## src/rtl/rcv_deser.sv

```systemverilog
// Serial link receiver: registers fs/d/bit-clock, samples on bit-clock falling edges
// and assembles MSB-first 16-bit words into a one-deep output buffer.
// Optional macro RCV_DESER_SYNC_EN adds a 2-flop synchronizer ahead of the edge-history flop.
module rcv_deser (
  input  logic        clk,
  input  logic        rst_n,
  input  logic        i_fs,
  input  logic        i_d,
  input  logic        i_clk,
  output logic [15:0] o_rx_data,
  output logic        o_rx_vld,
  input  logic        i_rx_rdy,
  output logic        o_ovf,
  output logic        o_frm_err
);

  // state | meaning
  // IDLE  | waiting for fs=1 on a sample event
  // ARM   | frame sync seen; next fs=0 sample carries the word MSB
  // SHIFT | collecting bits 2..16 of the word
  typedef enum logic [1:0] {
    IDLE  = 2'd0,
    ARM   = 2'd1,
    SHIFT = 2'd2
  } state_t;

  localparam int LNK_FS  = 2;
  localparam int LNK_D   = 1;
  localparam int LNK_CLK = 0;

  logic [2:0]  lnk_in;
  logic [2:0]  stg_q;
  logic [2:0]  hist_q;
  logic        smp_ev;
  logic        smp_fs;
  logic        smp_d;

  state_t      state_q, state_d;
  logic [4:0]  cnt_q, cnt_d;
  logic [15:0] shift_q, shift_d;
  logic        done_q, done_d;
  logic        frm_err_q, frm_err_d;
  logic [3:0]  bit_idx;

  logic [15:0] data_q;
  logic        vld_q;
  logic        ovf_q;
  logic        xfer;

  assign lnk_in = {i_fs, i_d, i_clk};

  // All three link signals share one pipeline so fs/d stay aligned with the bit clock.
`ifdef RCV_DESER_SYNC_EN
  logic [2:0] meta_q;

  always_ff @(posedge clk) begin
    if (!rst_n) begin
      meta_q <= '0;
      stg_q  <= '0;
      hist_q <= '0;
    end else begin
      meta_q <= lnk_in;
      stg_q  <= meta_q;
      hist_q <= stg_q;
    end
  end
`else
  always_ff @(posedge clk) begin
    if (!rst_n) begin
      stg_q  <= '0;
      hist_q <= '0;
    end else begin
      stg_q  <= lnk_in;
      hist_q <= stg_q;
    end
  end
`endif

  // fs/d are taken from the history stage, i.e. from the last cycle the bit clock was high.
  assign smp_ev = hist_q[LNK_CLK] & ~stg_q[LNK_CLK];
  assign smp_fs = hist_q[LNK_FS];
  assign smp_d  = hist_q[LNK_D];

  assign bit_idx = 4'd15 - cnt_q[3:0];

  always_ff @(posedge clk) begin
    if (!rst_n) begin
      state_q   <= IDLE;
      cnt_q     <= '0;
      shift_q   <= '0;
      done_q    <= 1'b0;
      frm_err_q <= 1'b0;
    end else begin
      state_q   <= state_d;
      cnt_q     <= cnt_d;
      shift_q   <= shift_d;
      done_q    <= done_d;
      frm_err_q <= frm_err_d;
    end
  end

  always_comb begin
    state_d = state_q;
    if (smp_ev) begin
      case (state_q)
        IDLE:    if (smp_fs) state_d = ARM;
        ARM:     if (!smp_fs) state_d = SHIFT;
        SHIFT: begin
          if (smp_fs)                  state_d = ARM;
          else if (cnt_q == 5'd15)     state_d = IDLE;
        end
        default: state_d = IDLE;
      endcase
    end
  end

  always_comb begin
    cnt_d     = cnt_q;
    shift_d   = shift_q;
    done_d    = 1'b0;
    frm_err_d = 1'b0;
    if (smp_ev) begin
      case (state_q)
        ARM: begin
          if (smp_fs) begin
            frm_err_d = 1'b1;
          end else begin
            shift_d = {smp_d, 15'd0};
            cnt_d   = 5'd1;
          end
        end
        SHIFT: begin
          if (cnt_q == 5'd15) begin
            // Final bit completes the word regardless of fs; fs only selects ARM vs IDLE.
            shift_d[0] = smp_d;
            cnt_d      = 5'd16;
            done_d     = 1'b1;
          end else if (smp_fs) begin
            frm_err_d = 1'b1;
            shift_d   = '0;
            cnt_d     = '0;
          end else begin
            shift_d[bit_idx] = smp_d;
            cnt_d            = cnt_q + 5'd1;
          end
        end
        default: ;
      endcase
    end
  end

  assign xfer = vld_q & i_rx_rdy;

  // One-deep output buffer: a finished word replaces the old one only if it leaves this cycle.
  always_ff @(posedge clk) begin
    if (!rst_n) begin
      data_q <= '0;
      vld_q  <= 1'b0;
      ovf_q  <= 1'b0;
    end else begin
      ovf_q <= 1'b0;
      if (done_q) begin
        if (!vld_q || xfer) begin
          data_q <= shift_q;
          vld_q  <= 1'b1;
        end else begin
          ovf_q <= 1'b1;
        end
      end else if (xfer) begin
        vld_q <= 1'b0;
      end
    end
  end

  assign o_rx_data = data_q;
  assign o_rx_vld  = vld_q;
  assign o_ovf     = ovf_q;
  assign o_frm_err = frm_err_q;

endmodule
```

## config.mk

```make
export PLATFORM = asap7
export DESIGN_NAME = rcv_deser
export DESIGN_NICKNAME = d
export VERILOG_FILES = /design/src/rtl/rcv_deser.sv
export SDC_FILE = /design/constraint.sdc
export NUM_CORES = 1
export LEC_CHECK = 0
export ABC_AREA = 1
export BUFFER_PORTS_ARGS = -buffer_cell BUFx2_ASAP7_75t_R
export CORE_MARGIN = 2
export CORE_UTILIZATION = 45
export CORNER = BC
export CTS_CLUSTER_SIZE = 12
export DETAILED_ROUTE_END_ITERATION = 6
export PLACE_DENSITY_LB_ADDON = 0.25
export SLEW_MARGIN = 20
export SYNTH_ARGS = -nofsm -noshare
export SYNTH_HDL_FRONTEND = slang
export SYNTH_SLANG_ARGS = --single-unit
```

## constraint.sdc

```tcl
# times in ps, capacitances in fF
create_clock -name clk -period 250 [get_ports clk]
set_input_delay 50 -clock clk [delete_from_list [all_inputs] [get_ports clk]]
set_output_delay 50 -clock clk [all_outputs]
set_load 5 [all_outputs]
```

## Yosys cells after proc, flatten, opt, wreduce, memory -nomap -nowiden

Index checks and enable logic that the tools add are counted.
W data, S select, Z words.

| storage, ports and cells | value |
|---|---|
| register bits after elaboration | 49 |
| input bits | 6 |
| output and inout port bits | 19 |
| logic and storage cells | 65 |

| operators by class | value |
|---|---|
| $add $sub $neg | 2 |
| magnitude comparators | 2 |
| equality and inequality tests | 8 |
| mux-type cells | 25 |
| bitwise operators | 3 |
| reductions and logical operators | 14 |

Operators with widths:

| kind | count |
|---|---|
| $mux W16 | 2 |
| $pmux W16 S2 | 1 |
| $bwmux W16 | 1 |
| $mux W15 | 1 |
| $mux W5 | 3 |
| $pmux W5 S2 | 1 |
| $mux W1 | 9 |
| $mux W2 | 4 |
| $reduce_and A2 Y1 | 4 |
| $reduce_and A4 Y1 | 2 |
| $ne A2 B2 Y1 const B | 3 |
| $pmux W2 S3 | 1 |
| $reduce_and A3 Y1 | 2 |
| $add A5 B1 Y5 const B | 1 |
| $eq A5 B4 Y1 const B | 1 |
| $lt A4 B5 Y1 const B | 1 |
| $demux W1 S4 | 1 |
| $ge A4 B1 Y1 const B | 1 |
| $reduce_bool A2 Y1 | 2 |
| $sub A4 B4 Y4 const A | 1 |
| $ne A3 B3 Y1 const B | 1 |
| $and A1 B1 Y1 | 2 |
| $eq A2 B1 Y1 const B | 1 |
| $eq A2 B2 Y1 const B | 1 |
| other kinds (7) | 7 |

## Depth between registers and ports, before layout

Gate-level depths: netlist (run 1).

| logic depth | value |
|---|---|
| word-level depth | 9 |
| mapped depth | 9 |
| gate-level depth less buffers | 8 |

## Least setup slack after synthesis (run 1)

Ideal clock, no wire load.

| path | value |
|---|---|
| path kind | reg-to-reg |
| start | register state_q[1] |
| end | register shift_q[8] |
| setup time | 11.6 ps |
| data arrival time | 175.6 ps |
| required time | 238.4 ps |
| path slack | 62.8 ps |
| cell stages (with the launch flop) | 9 |
| path buffers | 1 |
| period minus slack after synthesis | 187.2 ps |
| path through | DFFHQNx1 > INVx2 > NAND2x1 > NOR2x2 > INVx4 > NOR2x2 > BUFx12f > NAND3x1 > AOI21x1 |

| on the way | value |
|---|---|
| longest elaborated chain between the ends | 3 |
| elaborated cells between the ends (all ways) | 7 |

RTL lines:

| item | line | RTL |
|---|---|---|
| start, declared | 38 | `state_t state_q, state_d;` |
| start signal, assigned | 94 | `state_q <= state_d;` |
| $eq A2 B2 Y1 or $eq A2 B1 Y1 (tied branches) | 123 | `case (state_q)` |
| $ne A2 B2 Y1 (no source line) or $reduce_bool A2 Y1 (tied branches) | -- |  |
| $reduce_and A4 Y1 (no source line) | -- |  |
| end signal, assigned | 96 | `shift_q <= shift_d;` |
| end, declared | 40 | `logic [15:0] shift_q, shift_d;` |

Parallel ways exist; a longest one is shown, timed or not.
A chain may end at the register's enable or synchronous reset.

## Worst setup path in the final report (run 1)

| path | value |
|---|---|
| start | register state_q[1] |
| end | register shift_q[15] |

Same word-level chain as after synthesis.

==> results of run 1 <==
[per-layer routing]
layer  vias up  part of all wire [%]  GRT usage [%]
M1         986                     -              -
M3          47                    48           7.99
M6           0                     0              0
M2        1191                    45           8.76
M4          20                   3.7           1.21
M7           -                     0              0
M5           0                   2.6           1.10
[where the power goes]
group           total, W  internal, W  switching (W)
Combinational  0.0000167   0.00000537      0.0000113
Sequential      0.000297     0.000295     0.00000194
Clock           0.000168    0.0000680       0.000100
[metrics by stage]
step	hold slack [ps]	instances	utilization, %	area [um^2]
floorplan	32.8	296	-	38.0
global placement	33.2	378	50.0	40.6
detailed placement	33.3	378	50.0	40.6
CTS	14.5	386	51.0	41.5
global route	13.3	386	51.0	41.5
finish	15.8	386	51.0	41.5
[worst paths after layout]
check | startpoint | slack (ps) | endpoint
max | state_q[1] | 36 | shift_q[15]
min | i_clk | 16 | stg_q[0]
max reg2reg | state_q[1] | 36 | shift_q[15]
min reg2reg | stg_q[2] | 35 | hist_q[2]
[sequential cells by signal, summed over array words and instances, names as in the netlist]
name       count
o_rx_data     16
shift_q       16
cnt_q          5
hist_q         3
stg_q          3
state_q        2
done_q         1
o_frm_err      1
o_ovf          1
o_rx_vld       1
[layout make-up]
cell class | count | area [um^2] | share of cell area [%]
sequential | 49 | 14.3 | 34.5
tap | 66 | 1.92 | 4.64
clock buffer | 7 | 0.714 | 1.72
timing repair buffer | 31 | 2.36 | 5.70
clock inverter | 1 | 0.102 | 0.246
multi-input combinational | 179 | 19.6 | 47.3
inverter | 53 | 2.45 | 5.91
[cell families (layout without fill, tap and decap cells)]
group / Yosys count / after routing / synth area share (%)
compound gates: 69 / 69 / 20.7
xor+xnor: 1 / 1 / 0.461
buf+inv: 68 / 92 / 10.7
flops: 49 / 49 / 37.6
simple gates: 109 / 109 / 30.5
[critical path, delay by kind of cell (launching register included)]
kind | cells | cell delay (ps)
DFF | 1 | 62
AOI/OAI and AO/OA | 1 | 11
and+or+nand+nor | 4 | 66
buffers and inverters | 4 | 61
[cell usage in the layout (no fill, tap or decap), types with 4 or more instances in the layout]
master and instances:
AND2x2 8, AND3x1 14, AO21x1 7, AOI21x1 22, BUFx2 29, BUFx3 7, DFFHQNx1 49, INVx1 48
NAND2x1 27, NAND2x2 4, NAND3x1 19, NOR2x1 29, NOR2x2 6, OA211x2 16, OAI21x1 20
==> flow_summary_export.csv, run 1 <==
group,metric,value,unit
cts,cts-resized-gates,0,
global_route,globalRouteTotalUtil,3.94,%
floorplanning,ios,25,
outcome,status,"finished, final reports clean",
critical_path,cp_cell_sequence,"INVx2, NAND2x1, NOR2x2, INVx4, BUFx3, NOR2x1, INVx1, NAND3x1, AOI21x1",
power_and_ir_drop,peakVddDrop,2.33,mV
yosys,ys_warn_count,1,
hold_path,whs_path_depth,2,
place,dpl.hpwl,427,um
critical_path,path_class,"reg2reg",
timing,maxSlewHeadroom,62.9,%
cells_and_area,fillers,466,
critical_path,cp_slowest_stage_delay,62,ps
critical_path,end_kind,"flop",
routing,drt-m2-wl,241,um
place,port_buffers,24,
yosys,yosysSeqAreaShare,37.6,%
cells_and_area,antenna_cells,0,
timing,period_needed,214,ps
power_and_ir_drop,p_leak,25.8,nW
global_route,grt_pass1_wl,938,um
hold_path,holdCritPathClass,"in2reg",
yosys,synth_commonest_cells,"DFFHQNx1 (49), INVx1 (48), NOR2x1 (29)",
critical_path,reg2reg_depth,9,
timing,setup_violations,0,
routing,m4RoutedLength,20,um
cts,cts_sinks,49,
cells_and_area,syn_to_final_growth,9.17,%
yosys,async_flop_share,0,%
routing,vias,2244,
routing,dr.pass1.iters,3,
timing,rsz0062_at_grt,"no",
timing,finalHoldViolations,0,
routing,drc,0,
cells_and_area,num-nets-final,325,
timing,max_freq,4670,MHz
place,dp_slack,42.5,ps
floorplanning,design.die.area,174,um^2
cts,worstSkewPairLatency,42,ps
cts,post-cts-setup-buffer-count,0,
critical_path,crit_arrival,245,ps
power_and_ir_drop,power,0.000482,W
routing,route.m3.wl,259,um
critical_path,crit_fanout,15,
yosys,synthCells,296,
timing,skew,4.34,ps
timing,setup_ws,35.8,ps
critical_path,critPathLaunchType,"flop",
routing,ant_nets,0,
cts,cts_tree,"built",
cts,numCtsBuffers,5,
run,max_cap_violations,0,
routing,wl_per_cell,1.39,um
floorplanning,start_util,46.7,%
yosys,syn_area_per_cell,0.128,um^2
cts,clkSlewWorstSetupHoldPaths,33,ps
floorplanning,die_y,13.2,um
power_and_ir_drop,cellPowerDensity,11600,nW/um^2
global_route,grt_max_degree,33,
global_route,grt_remaining_overflow,0,
routing,viasPerCell,5.81,
cts,hold_buffers,0,
cts,cts-htree-levels,2,
yosys,synth_fp_nets,302,
global_route,grt_pass1_vias,2096,
routing,drt_iter0_drc,37,
yosys,synth.area.top_cells,"DFFHQNx1 (38%), NAND3x1 (8.0%), AOI21x1 (6.8%), NOR2x1 (6.7%), NAND2x1 (6.2%)",
cts,clockBufferDepth,2,
yosys,yosysTopAreaCell,"DFFHQNx1",
yosys,syn_area,38.0,um^2
timing,tightest_slew,119,ps
cts,cts-root-buf,"BUFx2",
routing,drt_wl_total,535,um
timing,min_period_over_period,85.7,%
floorplanning,die_x,13.2,um
floorplanning,rows,33,
place,gp_congestion,0.542,
critical_path,cp_slowest_cell,"DFFHQNx1",
timing,drv_slew,0,
critical_path,critPathRequiredTime,281,ps
yosys,ys_seq_elements,49,
yosys,synth_ff_type,"DFFHQNx1",
yosys,synth_top_cell_area_share,37.6,%
yosys,synth_most_common_cell,"DFFHQNx1",
yosys,yosys.cell_types.count,24,
cells_and_area,drive_above_1_share,25.3,%
floorplanning,core_area,81.3,um^2
timing,setup_tns,0,ps
No activity file was read; power rests on OpenSTA's default activity.
==> run 2, diff against run 1 <==
Settings changed: ABC_AREA 1 to not set.
==> run 2 against run 1 <==
  * Wire length rose by 1.1%
  * Cell count fell by 11%
  * Critical path type unchanged
  * Fmax up 15%
  * Via count fell by 1.6%
  * Total power increased by 13%
  * Final area fell by 11%
  * Clock-buffer cell count up 1
  * First-iteration DRC count decreased by 14%
  * Global-route usage up 0.14 points
  * Register-to-register slack improved by 29 ps
  * Clock power up 38%
==> flow_summary_export.csv, run 2 <==
group,metric,value,unit
cts,cts-htree-levels,2,
power_and_ir_drop,cellPowerDensity,14800,nW/um^2
routing,drt_iter0_drc,32,
critical_path,r2r_setup_slack,64,ps
timing,rsz0062_at_grt,"no",
global_route,globalRouteTotalUtil,4.08,%
cts,cts_sinks,49,
routing,wl_per_cell,1.57,um
critical_path,endpoint,"shift_q[7]",
cells_and_area,fin_area,36.9,um^2
cts,worstSkewPairLatency,42,ps
routing,drt_wl_total,541,um
floorplanning,die_y,12.6,um
timing,setup_violations,0,
floorplanning,die_x,12.6,um
cells_and_area,layout_common_cells,"DFFHQNx1 (49), INVx1 (47), BUFx2 (29)",
floorplanning,rows,31,
place,postPlaceCellArea,35.6,um^2
timing,finalHoldViolations,0,
timing,max_freq,5390,MHz
floorplanning,start_util,46.6,%
place,dpl.hpwl,399,um
place,port_buffers,24,
critical_path,critPathLaunchType,"flop",
yosys,ys_warn_count,1,
critical_path,startpoint,"state_q[1]",
global_route,grt_pass1_wl,886,um
cells_and_area,layout_commonest_cell,"DFFHQNx1",
power_and_ir_drop,p_leak,23.8,nW
timing,maxSlewHeadroom,73.4,%
global_route,grt_remaining_overflow,0,
timing,period_needed,186,ps
critical_path,r2r_end,"shift_q[7]",
yosys,synth_top_cell_area_share,43.2,%
routing,ant_nets,0,
yosys,synth_most_common_cell,"DFFHQNx1",
global_route,grt_pass1_vias,1953,
floorplanning,core_area,71.0,um^2
critical_path,crit_arrival,218,ps
yosys,yosysTopAreaCell,"DFFHQNx1",
timing,min_period_over_period,74.2,%
outcome,status,"finished, final reports clean",
cts,numCtsBuffers,5,
floorplanning,design.die.area,158,um^2
yosys,ys_seq_elements,49,
cells_and_area,num-nets-final,287,
timing,tightest_slew,85.0,ps
cells_and_area,syn_to_final_growth,11.4,%
yosys,syn_area_per_cell,0.126,um^2
critical_path,critPathRequiredTime,282,ps
critical_path,crit_fanout,14,
routing,route.m3.wl,260,um
yosys,synthCells,262,
global_route,grt_max_degree,51,
cts,cts-resized-gates,0,
floorplanning,ios,25,
critical_path,reg2reg_from,"state_q[1]",
power_and_ir_drop,power,0.000546,W
yosys,synth_fp_nets,268,
yosys,synth_commonest_cells,"DFFHQNx1 (49), INVx1 (47), AND2x2 (26)",
yosys,yosysSeqAreaShare,43.2,%
cells_and_area,fillers,398,
timing,drv_slew,0,
yosys,async_flop_share,0,%
routing,dr.pass1.iters,2,
yosys,syn_area,33.1,um^2
timing,setup_tns,0,ps
cells_and_area,antenna_cells,0,
power_and_ir_drop,peakVddDrop,3.63,mV
routing,routed.top_layer,"M5",
critical_path,end_kind,"flop",
place,gp_congestion,0.532,
routing,viasPerCell,6.42,
routing,drc,0,
cts,hold_buffers,0,
hold_path,holdCritPathClass,"in2reg",
cells_and_area,drive_above_1_share,35.1,%
routing,drt-m2-wl,232,um
cts,cts-root-buf,"BUFx2",
yosys,synth_ff_type,"DFFHQNx1",
routing,m4RoutedLength,38,um
critical_path,reg2reg_depth,5,
run,max_cap_violations,0,
yosys,synth.area.top_cells,"DFFHQNx1 (43%), OA211x2 (7.4%), AND2x2 (6.9%), INVx1 (6.2%), AO22x1 (5.6%)",
cts,clkSlewWorstSetupHoldPaths,33,ps
cts,post-cts-setup-buffer-count,0,
routing,vias,2207,
timing,skew,4.40,ps
cts,clockBufferDepth,2,
cts,cts_tree,"built",
critical_path,path_class,"reg2reg",
yosys,yosys.cell_types.count,24,
[run 2: final cells by class]
type / instances / area, um^2 / area share, %
inverter: 49 / 2.17 / 5.89
clock buffer: 8 / 1.27 / 3.44
multi-input combinational: 149 / 15.3 / 41.5
tap: 62 / 1.81 / 4.91
timing repair buffer: 27 / 2.01 / 5.46
sequential: 49 / 14.3 / 38.8
[run 2: metal layers]
metal,vias up,GRT usage (%)
M1,940,-
M2,1149,9.42
M3,102,7.92
M4,16,1.30
M5,0,1.13
M6,0,0
M7,-,0
[run 2: how the worst min path moves through the flow]
stage                     startpoint  cells after the start  slack [ps]        end
after CTS                        i_d                      2          15   stg_q[1]
after floorplan             stg_q[1]                      2          41  hist_q[1]
after global placement      stg_q[2]                      2          42  hist_q[2]
final                            i_d                      2          16   stg_q[1]
after global routing           i_clk                      2          14   stg_q[0]
after detailed placement    stg_q[1]                      2          42  hist_q[1]
[run 2: worst max-delay path, cell delays in order (launching register included)]
cell and delay, ps:
DFFHQNx1 51, INVx2 14, NAND2x1 23, AO221x2 45
AO22x1 23, AO32x1 19
[run 2: where the power goes]
part / switching [W] / leakage, nW / internal (W)
Clock: 0.0000971 / 1.13 / 0.000135
Combinational: 0.00000922 / 14.6 / 0.00000781
Sequential: 0.00000125 / 8.06 / 0.000295
Total: 0.000108 / 23.8 / 0.000438
[run 2: kinds of logic after synthesis]
family	count (synthesis)	share of synthesized area, %
buffers and inverters	64	10.5
AND/OR/NAND/NOR	79	21.8
flip-flops	49	43.2
AO/OA/AOI/OAI	70	24.5
[run 2: per-stage QoR]
stage          util (%)  std cells  hold slack (ps)  setup WS (ps)
2_1_floorplan         -        262             41.3           72.2
3_3_place_gp       50.2        336             41.6           65.0
3_5_place_dp       50.2        336             41.8           65.2
4_1_cts            51.9        344             15.4           66.7
5_1_grt            51.9        344             14.1           59.0
6_report           51.9        344             16.4           64.4
==> run 3, diff against run 2 <==
Settings changed: ABC_AREA set to 1.
Clock period 250 ps to 190 ps, I/O delays scaled along.
==> run 3 against run 2 <==
  * Sequential power increased by 32%
  * Via count increased by 5.3%
  * Die area increased by 10%
  * Wire length increased by 7.0%
  * Cell count increased by 15%
  * Critical path depth increased by 4
  * Sequential share of layout area decreased by 5.4 points
  * Clock power increased by 6%
  * Non-clock buffer count increased by 14
  * Utilization increased by 0.65 points
  * Clock-buffer cell count unchanged
  * Total power increased by 21%
==> flow_summary_export.csv, run 3 (synthesis results as in run 1) <==
group,metric,value,unit
cells_and_area,fin_area,42.8,um^2
critical_path,path_class,"reg2reg",
cts,cts_sinks,49,
critical_path,reg2reg_from,"state_q[1]",
hold_path,whs_path_depth,2,
floorplanning,rows,33,
timing,setup_violations,0,
timing,finalHoldViolations,0,
global_route,grt_pass1_wl,1030,um
cells_and_area,num-nets-final,335,
routing,dr.pass1.iters,4,
timing,tightest_slew,51.6,ps
cells_and_area,multi_input_area,19.6,um^2
routing,ant_nets,0,
critical_path,r2r_end,"cnt_q[1]",
place,dp_slack,4.39,ps
critical_path,crit_buf_inv,3,
routing,drc,0,
floorplanning,die_x,13.2,um
critical_path,reg2reg_depth,9,
timing,skew,4.90,ps
hold_path,min_to,"stg_q[2]",
routing,m4RoutedLength,29,um
cells_and_area,layout.cells.non_filler,396,
critical_path,crit_fanout,4,
cells_and_area,antenna_cells,0,
place,gp_congestion,0.534,
critical_path,cp_slowest_cell,"DFFHQNx1",
cts,clockBufferDepth,2,
routing,drt_iter0_drc,58,
cells_and_area,seq_area,14.3,um^2
outcome,status,"finished, final reports clean",
floorplanning,design.die.area,174,um^2
cells_and_area,drive_above_1_share,27.6,%
floorplanning,die_y,13.2,um
hold_path,min_from,"i_fs",
routing,drt_wl_total,579,um
routing,wl_per_cell,1.46,um
routing,route.m3.wl,291,um
routing,drt-m2-wl,245,um
floorplanning,core_area,81.3,um^2
critical_path,critPathRequiredTime,221,ps
critical_path,cp_slowest_stage_delay,51,ps
global_route,grt_remaining_overflow,0,
power_and_ir_drop,peakVddDrop,4.27,mV
place,dpl.cell_count,387,
power_and_ir_drop,p_leak,27.9,nW
cells_and_area,fillers,455,
place,postPlaceCellArea,41.7,um^2
hold_path,holdCritPathClass,"in2reg",
critical_path,crit_arrival,210,ps
critical_path,cp_top_family,"flip-flops",
floorplanning,start_util,46.7,%
power_and_ir_drop,power,0.000659,W
global_route,globalRouteTotalUtil,4.30,%
critical_path,r2r_setup_slack,10,ps
timing,period_needed,180,ps
power_and_ir_drop,cellPowerDensity,15400,nW/um^2
cells_and_area,layout_commonest_cell,"DFFHQNx1",
routing,viasPerCell,5.87,
timing,drv_slew,0,
timing,max_freq,5570,MHz
critical_path,cp_cell_sequence,"BUFx3, NAND2x2, NAND2x2, INVx2, NAND2x2, BUFx3, NOR2x1, OAI21x1, AOI21x1",
cells_and_area,layout_common_cells,"DFFHQNx1 (49), INVx1 (48), BUFx2 (31)",
cts,cts-root-buf,"BUFx2",
critical_path,end_kind,"flop",
timing,min_period_over_period,94.5,%
timing,maxSlewHeadroom,83.9,%
place,dpl.hpwl,455,um
cts,worstSkewPairLatency,42,ps
place,port_buffers,24,
cts,cts_tree,"built",
cts,clkSlewWorstSetupHoldPaths,34,ps
global_route,grt_max_degree,33,
timing,setup_ws,10.5,ps
floorplanning,ios,25,
cts,numCtsBuffers,5,
timing,setup_tns,0,ps
critical_path,critPathLaunchType,"flop",
timing,rsz0062_at_grt,"no",
cts,cts-htree-levels,2,
cells_and_area,syn_to_final_growth,12.6,%
global_route,grt_pass1_vias,2267,
critical_path,critPathMostFrequentCell,"NAND2x2",
routing,vias,2324,
run,max_cap_violations,0,
## run 3: changes by cell type in the layout (fill, tap and decap cells not counted), moves of 9 or more
cell | previous run | this run
AND2x2 | 26 | 8
BUFx3 | 3 | 12
NAND3x1 | 0 | 19
AO32x1 | 15 | 0
OR3x1 | 20 | 0
AND3x1 | 5 | 14
AOI21x1 | 2 | 22
NOR2x1 | 2 | 29
OAI21x1 | 0 | 20
AO22x1 | 14 | 0
NAND2x1 | 14 | 27
## run 3: timing repair
| item | CTS | global route |
|---|---|---|
| hold buffers | 0 | 0 |
| setup buffers | 0 | 1 |
| resized for setup | 0 | 0 |
| setup endpoints to repair | 0 | 8 |
## run 3: cell type report
class	count	share of cell area, %
clock buffer	8	2.22
inverter	53	5.73
multi-input combinational	179	45.9
tap	66	4.50
timing repair buffer	41	8.25
sequential	49	33.4
## run 3: how the worst max path moves through the flow
stage | start | to | cells after the start
floorplan | state_q[1] | shift_q[8] | 8
global placement | state_q[1] | shift_q[1] | 7
detailed placement | state_q[1] | shift_q[1] | 7
CTS | state_q[1] | shift_q[1] | 7
global route | state_q[1] | cnt_q[1] | 9
finish | state_q[1] | cnt_q[1] | 9
## run 3: metrics by stage
stage / hold slack [ps] / util [%]
after floorplan: 32.8 / -
after global routing: 2.43 / 52.6
final: 4.16 / 52.6
after global placement: 33.0 / 51.2
after CTS: 3.45 / 52.4
after detailed placement: 33.7 / 51.2
## run 3: power breakdown
group          switching [W]  total (W)  internal, W
registers         0.00000222   0.000390     0.000388
logic              0.0000154  0.0000231   0.00000760
clock network       0.000126   0.000245     0.000119
total               0.000144   0.000659     0.000515
## run 3: routing by layer
| metal | vias up | GRT usage [%] |
|---|---|---|
| M1 | 1006 | - |
| M2 | 1224 | 9.73 |
| M3 | 71 | 8.81 |
| M4 | 21 | 1.14 |
| M5 | 2 | 1.08 |
| M6 | 0 | 0 |
| M7 | - | 0 |
